===== src/rtl/notas_pkg.sv =====
// Shared definitions for the tone generator: note table, half-period helper
// and FSM state encoding.
package notas_pkg;

  localparam int unsigned NUM_NOTAS = 13;

  // Note frequencies in centi-Hz, C4 (index 0) through C5 (index 12).
  localparam int unsigned FREQ_CHZ [NUM_NOTAS] = '{
    26163, 27718, 29366, 31113, 32963, 34923, 36999,
    39200, 41530, 44000, 46616, 49388, 52325
  };

  typedef enum logic {
    SILENCIO = 1'b0,
    TOCANDO  = 1'b1
  } estado_t;

  // Clock cycles per half period of note idx; 64-bit so CLOCK_FREQ*50 cannot overflow.
  function automatic longint unsigned half_count(input longint unsigned clock_freq,
                                                 input int unsigned      idx);
    return (clock_freq * 64'd50) / 64'(FREQ_CHZ[idx]);
  endfunction

endpackage


===== src/rtl/divisor_tom.sv =====
// Loadable half-period counter for the tone generator.
// Ports:
//   clock      - rising-edge clock
//   reset      - synchronous active-low reset
//   carregar   - clears the count (note load, silence)
//   conta      - advance the count; wraps to 0 after reaching limite
//   limite     - terminal value (half-period count minus one)
//   terminal_c - combinational: count equals limite
module divisor_tom #(
  parameter int unsigned CW = 17
) (
  input  logic          clock,
  input  logic          reset,
  input  logic          carregar,
  input  logic          conta,
  input  logic [CW-1:0] limite,
  output logic          terminal_c
);

  logic [CW-1:0] cnt;

  assign terminal_c = (cnt == limite);

  // Clear has priority over counting so a new note always starts from zero.
  always_ff @(posedge clock) begin
    if (!reset) begin
      cnt <= '0;
    end else if (carregar) begin
      cnt <= '0;
    end else if (conta) begin
      cnt <= terminal_c ? '0 : cnt + CW'(1);
    end
  end

endmodule


===== src/rtl/gerador_tom.sv =====
// Square-wave tone generator for a buzzer, driven by a one-hot note select.
// Ports:
//   clock       - rising-edge clock
//   reset       - synchronous active-low reset
//   nota        - one-hot note select, bit0=C4 .. bit12=C5, zero = silence
//   habilita    - tone enable; 0 forces silence
//   saida       - registered 50% duty square wave
//   tocando     - registered; high while a valid note is generated
//   fim_periodo - registered one-cycle pulse after each completed period
module gerador_tom
  import notas_pkg::*;
#(
  parameter int unsigned CLOCK_FREQ = 50_000_000
) (
  input  logic                 clock,
  input  logic                 reset,
  input  logic [NUM_NOTAS-1:0] nota,
  input  logic                 habilita,
  output logic                 saida,
  output logic                 tocando,
  output logic                 fim_periodo
);

  localparam longint unsigned HALF_C4 = half_count(64'(CLOCK_FREQ), 0);
  localparam longint unsigned HALF_C5 = half_count(64'(CLOCK_FREQ), NUM_NOTAS - 1);
  localparam int unsigned     CW      = $clog2(HALF_C4 + 64'd1);

  if (HALF_C5 < 64'd2) begin : g_erro_half
    $error("gerador_tom: CLOCK_FREQ too low, half period of C5 below 2 cycles");
  end

  estado_t              estado;
  logic [NUM_NOTAS-1:0] r_nota;
  logic [CW-1:0]        limites [NUM_NOTAS];
  logic [CW-1:0]        limite_c;
  logic                 valido_c;
  logic                 diferente_c;
  logic                 conta_c;
  logic                 carregar_c;
  logic                 terminal_c;

  // Per-note terminal counts, all fixed at elaboration.
  for (genvar g = 0; g < NUM_NOTAS; g++) begin : g_lim
    localparam longint unsigned H = half_count(64'(CLOCK_FREQ), g);
    assign limites[g] = CW'(H - 64'd1);
  end

  // r_nota is one-hot whenever it is used, so an OR-select picks one entry.
  always_comb begin
    limite_c = '0;
    for (int i = 0; i < NUM_NOTAS; i++) begin
      if (r_nota[i]) limite_c = limite_c | limites[i];
    end
  end

  assign valido_c    = habilita && $onehot(nota);
  assign diferente_c = (nota != r_nota);
  // Count only while steadily playing the same note; every other case restarts at 0.
  assign conta_c     = (estado == TOCANDO) && valido_c && !diferente_c;
  assign carregar_c  = !conta_c;

  divisor_tom #(.CW(CW)) u_divisor (
    .clock      (clock),
    .reset      (reset),
    .carregar   (carregar_c),
    .conta      (conta_c),
    .limite     (limite_c),
    .terminal_c (terminal_c)
  );

  // Note FSM with registered outputs.
  always_ff @(posedge clock) begin
    if (!reset) begin
      estado      <= SILENCIO;
      r_nota      <= '0;
      saida       <= 1'b0;
      tocando     <= 1'b0;
      fim_periodo <= 1'b0;
    end else begin
      fim_periodo <= 1'b0;
      case (estado)
        SILENCIO: begin
          if (valido_c) begin
            estado  <= TOCANDO;
            r_nota  <= nota;
            saida   <= 1'b0;
            tocando <= 1'b1;
          end
        end
        TOCANDO: begin
          if (!valido_c) begin
            estado  <= SILENCIO;
            saida   <= 1'b0;
            tocando <= 1'b0;
          end else if (diferente_c) begin
            // New note restarts cleanly from a low half-period.
            r_nota <= nota;
            saida  <= 1'b0;
          end else if (terminal_c) begin
            saida       <= ~saida;
            fim_periodo <= saida;
          end
        end
      endcase
    end
  end

endmodule

===== config.mk =====
export PLATFORM = asap7
export DESIGN_NAME = gerador_tom
export DESIGN_NICKNAME = d
export VERILOG_FILES = /design/src/rtl/notas_pkg.sv /design/src/rtl/divisor_tom.sv /design/src/rtl/gerador_tom.sv
export SDC_FILE = /design/constraint.sdc
export NUM_CORES = 1
export LEC_CHECK = 0
export BUFFER_PORTS_ARGS = -buffer_cell BUFx4_ASAP7_75t_R
export CAP_MARGIN = 20
export CORE_MARGIN = 1.2
export CORE_UTILIZATION = 42
export CORNER = WC
export CTS_BUF_LIST = BUFx8_ASAP7_75t_R BUFx16f_ASAP7_75t_R
export DETAILED_ROUTE_END_ITERATION = 7
export GPL_ROUTABILITY_DRIVEN = 1
export GPL_TIMING_DRIVEN = 0
export HOLD_SLACK_MARGIN = 12.0
export PLACE_DENSITY = 0.74
export SYNTH_ARGS = -nofsm -noshare
export SYNTH_HDL_FRONTEND = slang
export SYNTH_SLANG_ARGS = --single-unit

===== constraint.sdc =====
# times in ps, capacitances in fF
create_clock -name clock -period 550 [get_ports clock]
set_clock_uncertainty 15 [all_clocks]
set_input_delay 27.5 -clock clock [delete_from_list [all_inputs] [get_ports clock]]
set_output_delay 27.5 -clock clock [all_outputs]
set_load 1 [all_outputs]

==> summary.md, run 1 <==
| Metric | Value |
|---|---|
| Status | `finished with violations` |
| Violated checks | `setup timing` |
| Combinational group share of total power | `18.7%` |
| Max Root-Sink Buffers | `2` |
| Mapped Cells | `289` |
| Max Freq | `1770 MHz` |
| Initial DRC count | `73` |
| Largest net degree at the start of global routing | `11` |
| Post-synth top cells | `DFFHQNx1 (34), INVx1 (27), AND3x1 (25)` |
| Critical path endpoint category | `register` |
| Fin crit share | `102%` |
| Unrepaired setup endpoints after global routing | `true` |
| M3 Wirelength | `412 microns` |
| Final setup TNS | `-93.9 ps` |
| Total CTS buffers | `5` |
| Flop pwr share | `43.8%` |
| Max cap viols | `0` |
| Wl on M2 | `282 microns` |
| Worst slew pin tran | `85.9 ps` |
| Tot GR Track Use | `6.95%` |
| Share of cells above drive strength 1 | `47.6%` |
| Cell total after placement | `370` |
| Mean post-synth cell area | `0.123 sq um` |
| I/O pins | `19` |
| Area contributors post-synth | `DFFHQNx1 (28%), XOR2x2 (9.0%), AND3x1 (6.1%), NAND2x1 (5.4%), OA211x2 (5.2%)` |
| Antenna diode count | `0` |
| Hpwl dp | `523 microns` |
| Leak pwr | `0.702 uW` |
| Final ANT Viol Nets | `0` |
| FF+latch count, synth | `34` |
| Layout Cells excl Fill | `406` |
| Vias per cell | `7.01` |
| Post-synth top area share | `27.8%` |
| Vias | `2848` |
| Largest family of logic cells by synthesized area | `simple AND/OR/NAND/NOR gates` |
| GP Congestion | `0.545` |
| Hold WC Path Type | `input pin to register` |
| Clk slew on worst S/H paths | `22 ps` |
| Internal power | `101 uW` |
| Rows | `33` |
| Ys async rst share | `0%` |
| Critical path peak fanout | `4` |
| Min-Delay Path Depth | `3` |
| Period minus WS final | `564 ps` |
| Die width | `11.6 microns` |
| Post-synthesis simple-gate area fraction | `32.8%` |
| Worst path required time | `596 ps` |
| Critical Path AT | `610 ps` |
| Switch share | `23.7%` |
| DRT Wirelength | `774 microns` |
| Switching power | `31.4 uW` |
| DIE AREA | `135 sq um` |
| Compound-cell area share of the yosys netlist | `17.4%` |
| Register area share after synthesis | `27.8%` |
| Netlist cell types | `34` |
| DR top layer | `M5` |
| Maximum VDD drop | `1.04 mV` |
| Clock Root Buffer | `BUFx8` |
| Skew-Pair Late Insertion Delay | `67 ps` |
| Yosys warning count | `1` |
| GR Overflow Total | `0` |
| Xor and xnor area share after synthesis | `11.7%` |
| Number of global-route vias before repair | `2659` |
| Post-synth top flop | `DFFHQNx1` |
| First-pass GRT wire length | `1.24 mm` |
| Final #Nets | `355` |
| Pwr dens | `2990 nW/um^2` |
| Die extent in y | `11.6 microns` |
| Clock power share | `37.4%` |
| H-tree Lvls | `2` |
| Drc violations | `0` |
| Initial Util | `43.9%` |
| Port Buf Inserts | `15` |
| Worst Path Class, Setup | `register to register` |
| # setup viols final | `19` |
| P&R area growth vs syn | `24.3%` |
| M4 WL | `71 microns` |
| Drt pass-1 iters | `3` |
| Reg2reg path depth | `9` |
| Hold WS | `20.7 ps` |
| Post-synth top area cell | `DFFHQNx1` |
| Max-slew violations | `0` |
| Final Hold Vio Count | `0` |
| Mapped Area | `35.7 sq um` |
| CTS tree | `done` |
| Most common cell in the netlist | `DFFHQNx1` |
| Post-Syn Nets | `305` |
| Core area | `81.3 sq um` |
| Adder-cell area share of the yosys netlist | `0.736%` |
| WL per Instance | `1.91 microns` |
| Min setup slack post-route | `-13.5 ps` |
| Relative slew slack | `73.2%` |
| Startpoint types | `register` |
| CTS sink count | `34` |
==> stage by stage <==
| stage | instance area (sq um) | setup slack, ps | utilization [%] | power, uW |
|---|---|---|---|---|
| 6_report | 44.4 | -13.5 | 54.5 | 133 |
| 5_1_grt | 44.4 | -25.8 | 54.5 | 136 |
| 4_1_cts | 44.5 | -9.90 | 54.8 | 133 |
| 3_5_place_dp | 39.5 | -84.3 | 48.6 | 82.2 |
| 3_3_place_gp | 39.5 | -85.7 | 48.6 | 82.1 |
| 2_1_floorplan | 36.1 | -32.4 | - | 77.2 |
==> cell type report <==
class | count | area [sq um]
fill | 398 | 37.0
clock buffer | 6 | 1.05
multi-input combinational | 199 | 23.4
sequential | 34 | 9.91
inverter | 27 | 1.18
buffer | 20 | 2.16
timing repair buffer | 52 | 4.64
tap | 66 | 1.92
clock inverter | 2 | 0.102
==> path summary, 6_finish.rpt <==
kind,startpoint,to,slack [ps]
worst max register to register,r_nota[11],saida,-14
worst min-delay path,reset,estado,21
worst min register to register,saida,fim_periodo,87
worst max-delay path,r_nota[11],saida,-14
==> flip-flops by register name (all words and copies together), names as in the netlist <==
signal and cells:
estado 1, fim_periodo 1, r_nota 13, saida 1
tocando 1, u_divisor.cnt 17
==> power by group through the flow <==
stage	combinational [uW]	clock [uW]	sequential, uW
2_1_floorplan	17.1	0	60.1
3_3_place_gp	22.0	0	60.1
3_5_place_dp	22.1	0	60.1
4_1_cts	24.5	50.0	58.2
5_1_grt	25.7	51.8	58.1
6_report	24.8	49.7	58.2
==> cell families (layout without fill, tap and decap cells) <==
logic type	Yosys count	count (layout)
and+or+nand+nor	122	122
xor gates and xnor gates	26	26
DFF	34	34
AOI/OAI and AO/OA	49	49
buffers and inverters	56	107
adders and majority gates	2	2
==> layout by cell type, fill, tap and decap left out, types with 5 or more instances in the layout <==
cell / instances
BUFx6f: 14
BUFx3: 6
OA21x2: 6
AND3x1: 24
OA211x2: 16
BUFx8: 6
AND4x1: 13
XOR2x2: 20
NAND2x1: 22
BUFx4: 15
AOI21x1: 5
DFFHQNx1: 34
OR3x1: 19
INVx1: 28
XNOR2x2: 6
OR5x1: 6
BUFx2: 37
AND2x4: 5
OR2x2: 10
==> what timing repair did <==
action | in CTS | in global routing
pin swaps | 12 | 6
setup buffers | 29 | 4
endpoints found under the setup margin | 28 | 32
gates cloned | 3 | 0
gates resized for setup | 26 | 3
hold buffers | 2 | 0
hold endpoints to repair | 2 | 0
==> critical path, cell delays in order (launching register included) <==
cell	delay, ps
DFFHQNx1	101
BUFx2	46
AND3x2	34
NAND2x1	24
XNOR2x2	55
OR5x1	69
OR5x1	89
BUFx3	42
AND5x1	32
AO221x1	46
==> metal layers <==
layer,vias to the layer above,GRT usage [%]
M3,185,15.4
M2,1528,14.9
M4,11,1.88
M1,1124,-
M6,0,0
M5,0,1.09
M7,-,0
Power figures use the tool's default switching activity.
==> inputs of run 2 (changes only) <==
CORE_UTILIZATION = 35   (was 42)
PLACE_DENSITY = 0.66   (was 0.74)
==> run 2 against run 1 <==
The flow still finishes with violations (setup timing). Register-to-register slack gained 8 ps. Maximum frequency is 1.4% higher. Worst hold slack improved by 2.0 ps. Sequential power about the same.
==> summary.md, run 2 (synthesized netlist as in run 1, its figures left out) <==
| Metric | Value |
|---|---|
| Finished Cell Area | `44.3 sq um` |
| Worst Path Class, Setup | `register to register` |
| Hold WC Path Type | `input pin to register` |
| M4 Usage GRT | `1.77%` |
| Global-route track usage on M3 | `13.2%` |
| Antenna diode count | `0` |
| # setup viols final | `9` |
| Maximum VDD drop | `1.22 mV` |
| CP max-delay cell | `DFFHQNx1` |
| Share of cells above drive strength 1 | `47.1%` |
| Worst slew pin tran | `86.8 ps` |
| Final #Nets | `358` |
| Initial DRC count | `83` |
| Cell total after placement | `376` |
| First-pass GRT wire length | `1.21 mm` |
| Critical Path AT | `602 ps` |
| Max cap viols | `0` |
| Reg2reg path depth | `10` |
| Max reg flops | `17` |
| Clock power share | `34.1%` |
| Top reg by flops | `u_divisor.cnt` |
| Layout Cells excl Fill | `414` |
| Worst path required time | `596 ps` |
| Critical path endpoint category | `register` |
| Combinational group share of total power | `19.8%` |
| Rows | `36` |
| Post-DP Area | `39.7 sq um` |
| Hpwl dp | `539 microns` |
| P&R area growth vs syn | `24.1%` |
| Flop pwr share | `46.0%` |
| Min setup slack post-route | `-5.63 ps` |
| Fin crit share | `101%` |
| I/O pins | `19` |
| CTS tree | `done` |
| Drc violations | `0` |
| Most frequent cells in the layout | `BUFx2 (34), DFFHQNx1 (34), INVx1 (29), AND3x1 (24), NAND2x1 (22)` |
| DP Worst Slack | `-79.3 ps` |
| Relative slew slack | `72.9%` |
| Number of global-route vias before repair | `2653` |
| Vias | `2807` |
| Die width | `12.5 microns` |
| Min-Delay Path Depth | `3` |
| CTS sink count | `34` |
| Port Buf Inserts | `15` |
| Switch share | `23.5%` |
| Largest net degree at the start of global routing | `11` |
| Cell breakdown of the critical path | `BUFx6f -> BUFx6f -> AND4x1 -> AND4x1 -> XOR2x2 -> OR5x1 -> OR5x1 -> BUFx3 -> AND5x1 -> AO221x1` |
| GR peak layer | `M3` |
| Top flop regs | `u_divisor.cnt (17), r_nota (13)` |
| Skew-Pair Late Insertion Delay | `66 ps` |
| Status | `finished with violations` |
| Period minus WS final | `556 ps` |
| M2 usage | `12.9%` |
| Pwr dens | `2860 nW/um^2` |
| Final Hold Vio Count | `0` |
| Violated checks | `setup timing` |
| Unrepaired setup endpoints after global routing | `true` |
| Total CTS buffers | `5` |
| Drt pass-1 iters | `3` |
| Switching power | `29.7 uW` |
| H-tree Lvls | `2` |
| Internal power | `96.0 uW` |
| Leak pwr | `0.702 uW` |
| Max-slew violations | `0` |
| Clk slew on worst S/H paths | `20 ps` |
| Critical path peak fanout | `6` |
| DRT Wirelength | `778 microns` |
| Clock Root Buffer | `BUFx8` |
| Worst path max stage delay | `79 ps` |
| Die extent in y | `12.5 microns` |
| WL per Instance | `1.88 microns` |
| Initial Util | `36.5%` |
| Core area | `97.6 sq um` |
| Max Root-Sink Buffers | `2` |
| Max Freq | `1800 MHz` |
| Final ANT Viol Nets | `0` |
| GP Congestion | `0.553` |
| DIE AREA | `156 sq um` |
| Power, Total | `126 uW` |
| Final core occ | `45.3%` |
| Tot GR Track Use | `6.07%` |
| Vias per cell | `6.78` |
| GR Overflow Total | `0` |
| Startpoint types | `register` |
run 2: metal layers:
metal / share of wire [%] / routed length (microns)
M3: 51 / 400
M5: 2.7 / 21
M2: 38 / 295
M6: 0 / 0
M4: 7.7 / 60
M7: 0 / 0
run 2: layout make-up:
cell class | count | area, sq um
Fill cell | 464 | 53.4
Multi-Input combinational cell | 199 | 23.0
Sequential cell | 34 | 9.91
Timing Repair Buffer | 55 | 4.90
Buffer | 20 | 2.17
Tap cell | 72 | 2.10
Inverter | 27 | 1.18
Clock buffer | 5 | 0.875
Clock inverter | 2 | 0.0875
run 2: power groups by stage:
stage / Clock (uW) / Combinational [uW] / Sequential, uW
2_1_floorplan: 0 / 17.1 / 60.1
3_3_place_gp: 0 / 22.0 / 60.1
3_5_place_dp: 0 / 22.2 / 60.1
4_1_cts: 44.1 / 24.3 / 58.2
5_1_grt: 45.9 / 25.9 / 58.1
6_report: 43.1 / 25.1 / 58.2
run 2: timing repair:
item | 4_1_cts | 5_1_grt
setup buffers | 27 | 9
gates resized for setup | 22 | 7
hold buffers | 2 | 0
endpoints found under the hold margin | 2 | 0
endpoints found under the setup margin | 28 | 31
pin swaps | 11 | 4
gates cloned | 0 | 2
run 2: worst paths after layout:
check / from / endpoint / slack (ps)
max: r_nota[3] / saida / -6
min: reset / estado / 23
max reg2reg: r_nota[3] / saida / -6
min reg2reg: saida / fim_periodo / 88
run 2: critical path, delay by kind of cell (launching register included):
kind,cells,cell delay (ps)
AOI/OAI and AO/OA,1,45
xor gates and xnor gates,1,42
buffers and inverters,3,99
DFF,1,79
and+or+nand+nor,5,269
run 2: through the flow:
step,hold slack [ps],setup TNS [ps]
after floorplan,59.7,-303
after global placement,67.0,-1330
after detailed placement,67.7,-1330
after CTS,20.9,-27.0
after global routing,23.3,-208
final,22.7,-25.7
==> inputs of run 3 (changes only) <==
ABC_AREA = 1   (was not set)
CORE_UTILIZATION = 56   (was 35)
PLACE_DENSITY = 0.9   (was 0.66)
RECOVER_POWER = 50   (was not set)
==> run 3 against run 2 <==
The run now ends clean. Largest power group unchanged. Critical path depth is 3 higher. First-iteration DRC count decreased by 49%. Clock power grew 5.6%. Flip-flop and latch count unchanged. Largest cell class unchanged.
==> summary.md, run 3 <==
| Metric | Value |
|---|---|
| Mapped Cells | `375` |
| Initial DRC count | `42` |
| FF+latch count, synth | `34` |
| CTS sink count | `34` |
| Vias | `3181` |
| Most frequent CP cell | `NAND2x1` |
| Pwr dens | `2530 nW/um^2` |
| Hpwl dp | `615 microns` |
| Post-synth top cells | `NAND2x1 (57), INVx1 (49), NOR2x1 (37)` |
| Yosys warning count | `1` |
| Die extent in y | `11.3 microns` |
| CP max-delay cell | `DFFHQNx1` |
| Status | `completed` |
| Max cap viols | `0` |
| Family with the most delay on the worst path | `simple AND/OR/NAND/NOR gates` |
| Layout Cells excl Fill | `497` |
| Initial Util | `58.5%` |
| Startpoint types | `register` |
| Antenna diode count | `0` |
| Largest net degree at the start of global routing | `11` |
| Top reg by flops | `u_divisor.cnt` |
| # setup viols final | `0` |
| Drc violations | `0` |
| DIE AREA | `129 sq um` |
| Netlist cell types | `38` |
| Mapped Area | `44.8 sq um` |
| Max Freq | `1890 MHz` |
| Reg2reg path depth | `13` |
| Drt pass-1 iters | `4` |
| Relative slew slack | `60.4%` |
| DRT Wirelength | `779 microns` |
| Leading cell type in the layout, fill and taps excluded | `NAND2x1` |
| Port Buf Inserts | `13` |
| Vias per cell | `6.40` |
| First-pass GRT wire length | `1.28 mm` |
| Power, Total | `132 uW` |
| Critical path peak fanout | `10` |
| Most frequent cells in the layout | `NAND2x1 (54), INVx1 (48), BUFx2 (38), NOR2x1 (35), DFFHQNx1 (34)` |
| Critical Path Stages | `13` |
| Worst path max stage delay | `91 ps` |
| Post-Syn Nets | `391` |
| Post-synth top flop | `DFFHQNx1` |
| Wl on M2 | `284 microns` |
| CP bufs+invs | `4` |
| Worst R2R End | `u_divisor.cnt[0]` |
| Post-synth top area cell | `DFFHQNx1` |
| Worst Path Class, Setup | `register to register` |
| Total CTS buffers | `5` |
| Number of global-route vias before repair | `3001` |
| R2R Setup Slk | `20 ps` |
| Max reg flops | `17` |
| Leak pwr | `0.740 uW` |
| Rows | `32` |
| Area contributors post-synth | `DFFHQNx1 (22%), NAND2x1 (11%), NOR2x1 (7.2%), AOI21x1 (6.5%), INVx1 (4.8%)` |
| Post-synth top area share | `22.1%` |
| GR Overflow Total | `0` |
| H-tree Lvls | `2` |
| Critical path endpoint category | `register` |
| Mean post-synth cell area | `0.119 sq um` |
| Share of cells above drive strength 1 | `36.7%` |
| Hold WC Path Type | `input pin to register` |
| CTS tree | `done` |
| P&R area growth vs syn | `16.5%` |
| GP Congestion | `0.561` |
| Skew-Pair Late Insertion Delay | `68 ps` |
| Ys async rst share | `0%` |
| Setup crit end | `u_divisor.cnt[0]` |
| Clock Root Buffer | `BUFx8` |
| Max-slew violations | `0` |
| Period minus WS final | `530 ps` |
| Reg2reg start | `r_nota[9]` |
| Critical Path Start | `r_nota[9]` |
| Top flop regs | `u_divisor.cnt (17), r_nota (13)` |
| Clk slew on worst S/H paths | `22 ps` |
| WL per Instance | `1.57 microns` |
| Final ANT Viol Nets | `0` |
| Register area share after synthesis | `22.1%` |
| Max Root-Sink Buffers | `2` |
| Tot GR Track Use | `7.69%` |
| Cell total after placement | `452` |
| Die width | `11.3 microns` |
| Critical Path AT | `562 ps` |
| Most common cell in the netlist | `NAND2x1` |
| Min-Delay Path Depth | `3` |
| Worst path required time | `583 ps` |
| Final #Nets | `448` |
| Worst slew pin tran | `127 ps` |
| Maximum VDD drop | `1.38 mV` |
| Fin crit share | `96.3%` |
| M4 WL | `75 microns` |
| Final Hold Vio Count | `0` |
| Cell breakdown of the critical path | `BUFx3 -> AND2x2 -> NAND2x1 -> INVx1 -> AO21x1 -> NAND2x1 -> NOR2x1 -> NAND3x1 -> NOR3x1 -> INVx2 -> NAND3x2 -> BUFx12f -> NOR2x2` |
| I/O pins | `19` |
| Core area | `76.5 sq um` |
| M3 Wirelength | `399 microns` |
## run 3: layout make-up
cell class / count / area (sq um)
multi-input combinational: 275 / 30.8
fill: 365 / 24.3
sequential: 34 / 9.91
timing repair buffer: 50 / 4.14
inverter: 51 / 2.30
buffer: 15 / 2.14
tap: 64 / 1.87
clock buffer: 5 / 0.875
clock inverter: 3 / 0.160
## run 3: metrics by stage
stage / utilization (%) / worst slack, ps / TNS (ps) / area (sq um) / hold slack, ps
finish: 68.2 / 20.3 / 0 / 52.2 / 13.1
global placement: 62.7 / -46.9 / -505 / 48.0 / 54.7
floorplan: - / 0.408 / 0 / 44.8 / 19.7
global route: 68.2 / -2.13 / -2.92 / 52.2 / 12.3
detailed placement: 62.7 / -48.4 / -555 / 48.0 / 55.3
CTS: 66.3 / 4.72 / 0 / 50.7 / 13.0
## run 3: worst reg2reg max path: stages, from the launching register on
cell and delay, ps:
DFFHQNx1 91, BUFx3 47, AND2x2 37, NAND2x1 28, INVx1 26, AO21x1 38, NAND2x1 22, NOR2x1 21
NAND3x1 34, NOR3x1 34, INVx2 29, NAND3x2 27, BUFx12f 42, NOR2x2 21
## run 3: report_power, final
| group | switching, uW | total (uW) | internal, uW |
|---|---|---|---|
| Sequential | 0.110 | 58.1 | 57.9 |
| Combinational | 15.7 | 28.3 | 11.9 |
| Clock | 20.3 | 45.5 | 25.3 |
| Total | 36.1 | 132 | 95.1 |
## run 3: per-layer routing
layer / GRT usage [%] / vias up / share of wire [%]
M7: 0 / - / 0
M6: 0 / 0 / 0
M5: 1.88 / 2 / 2.4
M4: 1.60 / 25 / 9.6
M3: 16.7 / 187 / 51
M2: 16.8 / 1650 / 36
M1: - / 1317 / -
## run 3: kinds of logic (layout without fill, tap and decap cells)
kind of cell	after synthesis	count (layout)	share of synthesized area, %
and+or+nand+nor	177	177	40.8
AOI/OAI and AO/OA	77	77	19.9
buffers and inverters	66	124	9.67
DFF	34	34	22.1
xor gates and xnor gates	20	20	7.23
adders and majority gates	1	1	0.293
## run 3: how the worst min path moves through the flow
stage               startpoint          end  slack [ps]
global placement       nota[1]    r_nota[1]          55
detailed placement     nota[1]    r_nota[1]          55
global route           nota[1]    r_nota[1]          12
finish                 nota[1]    r_nota[1]          13
CTS                    nota[1]    r_nota[1]          13
floorplan                reset  fim_periodo          20
## run 3: timing repair
action / 4_1_cts / 5_1_grt
gates resized for setup: 3 / 8
setup buffers: 6 / 17
hold buffers: 14 / 0
setup endpoints to repair: 17 / 17
hold endpoints to repair: 14 / 0
pin swaps: 2 / 9
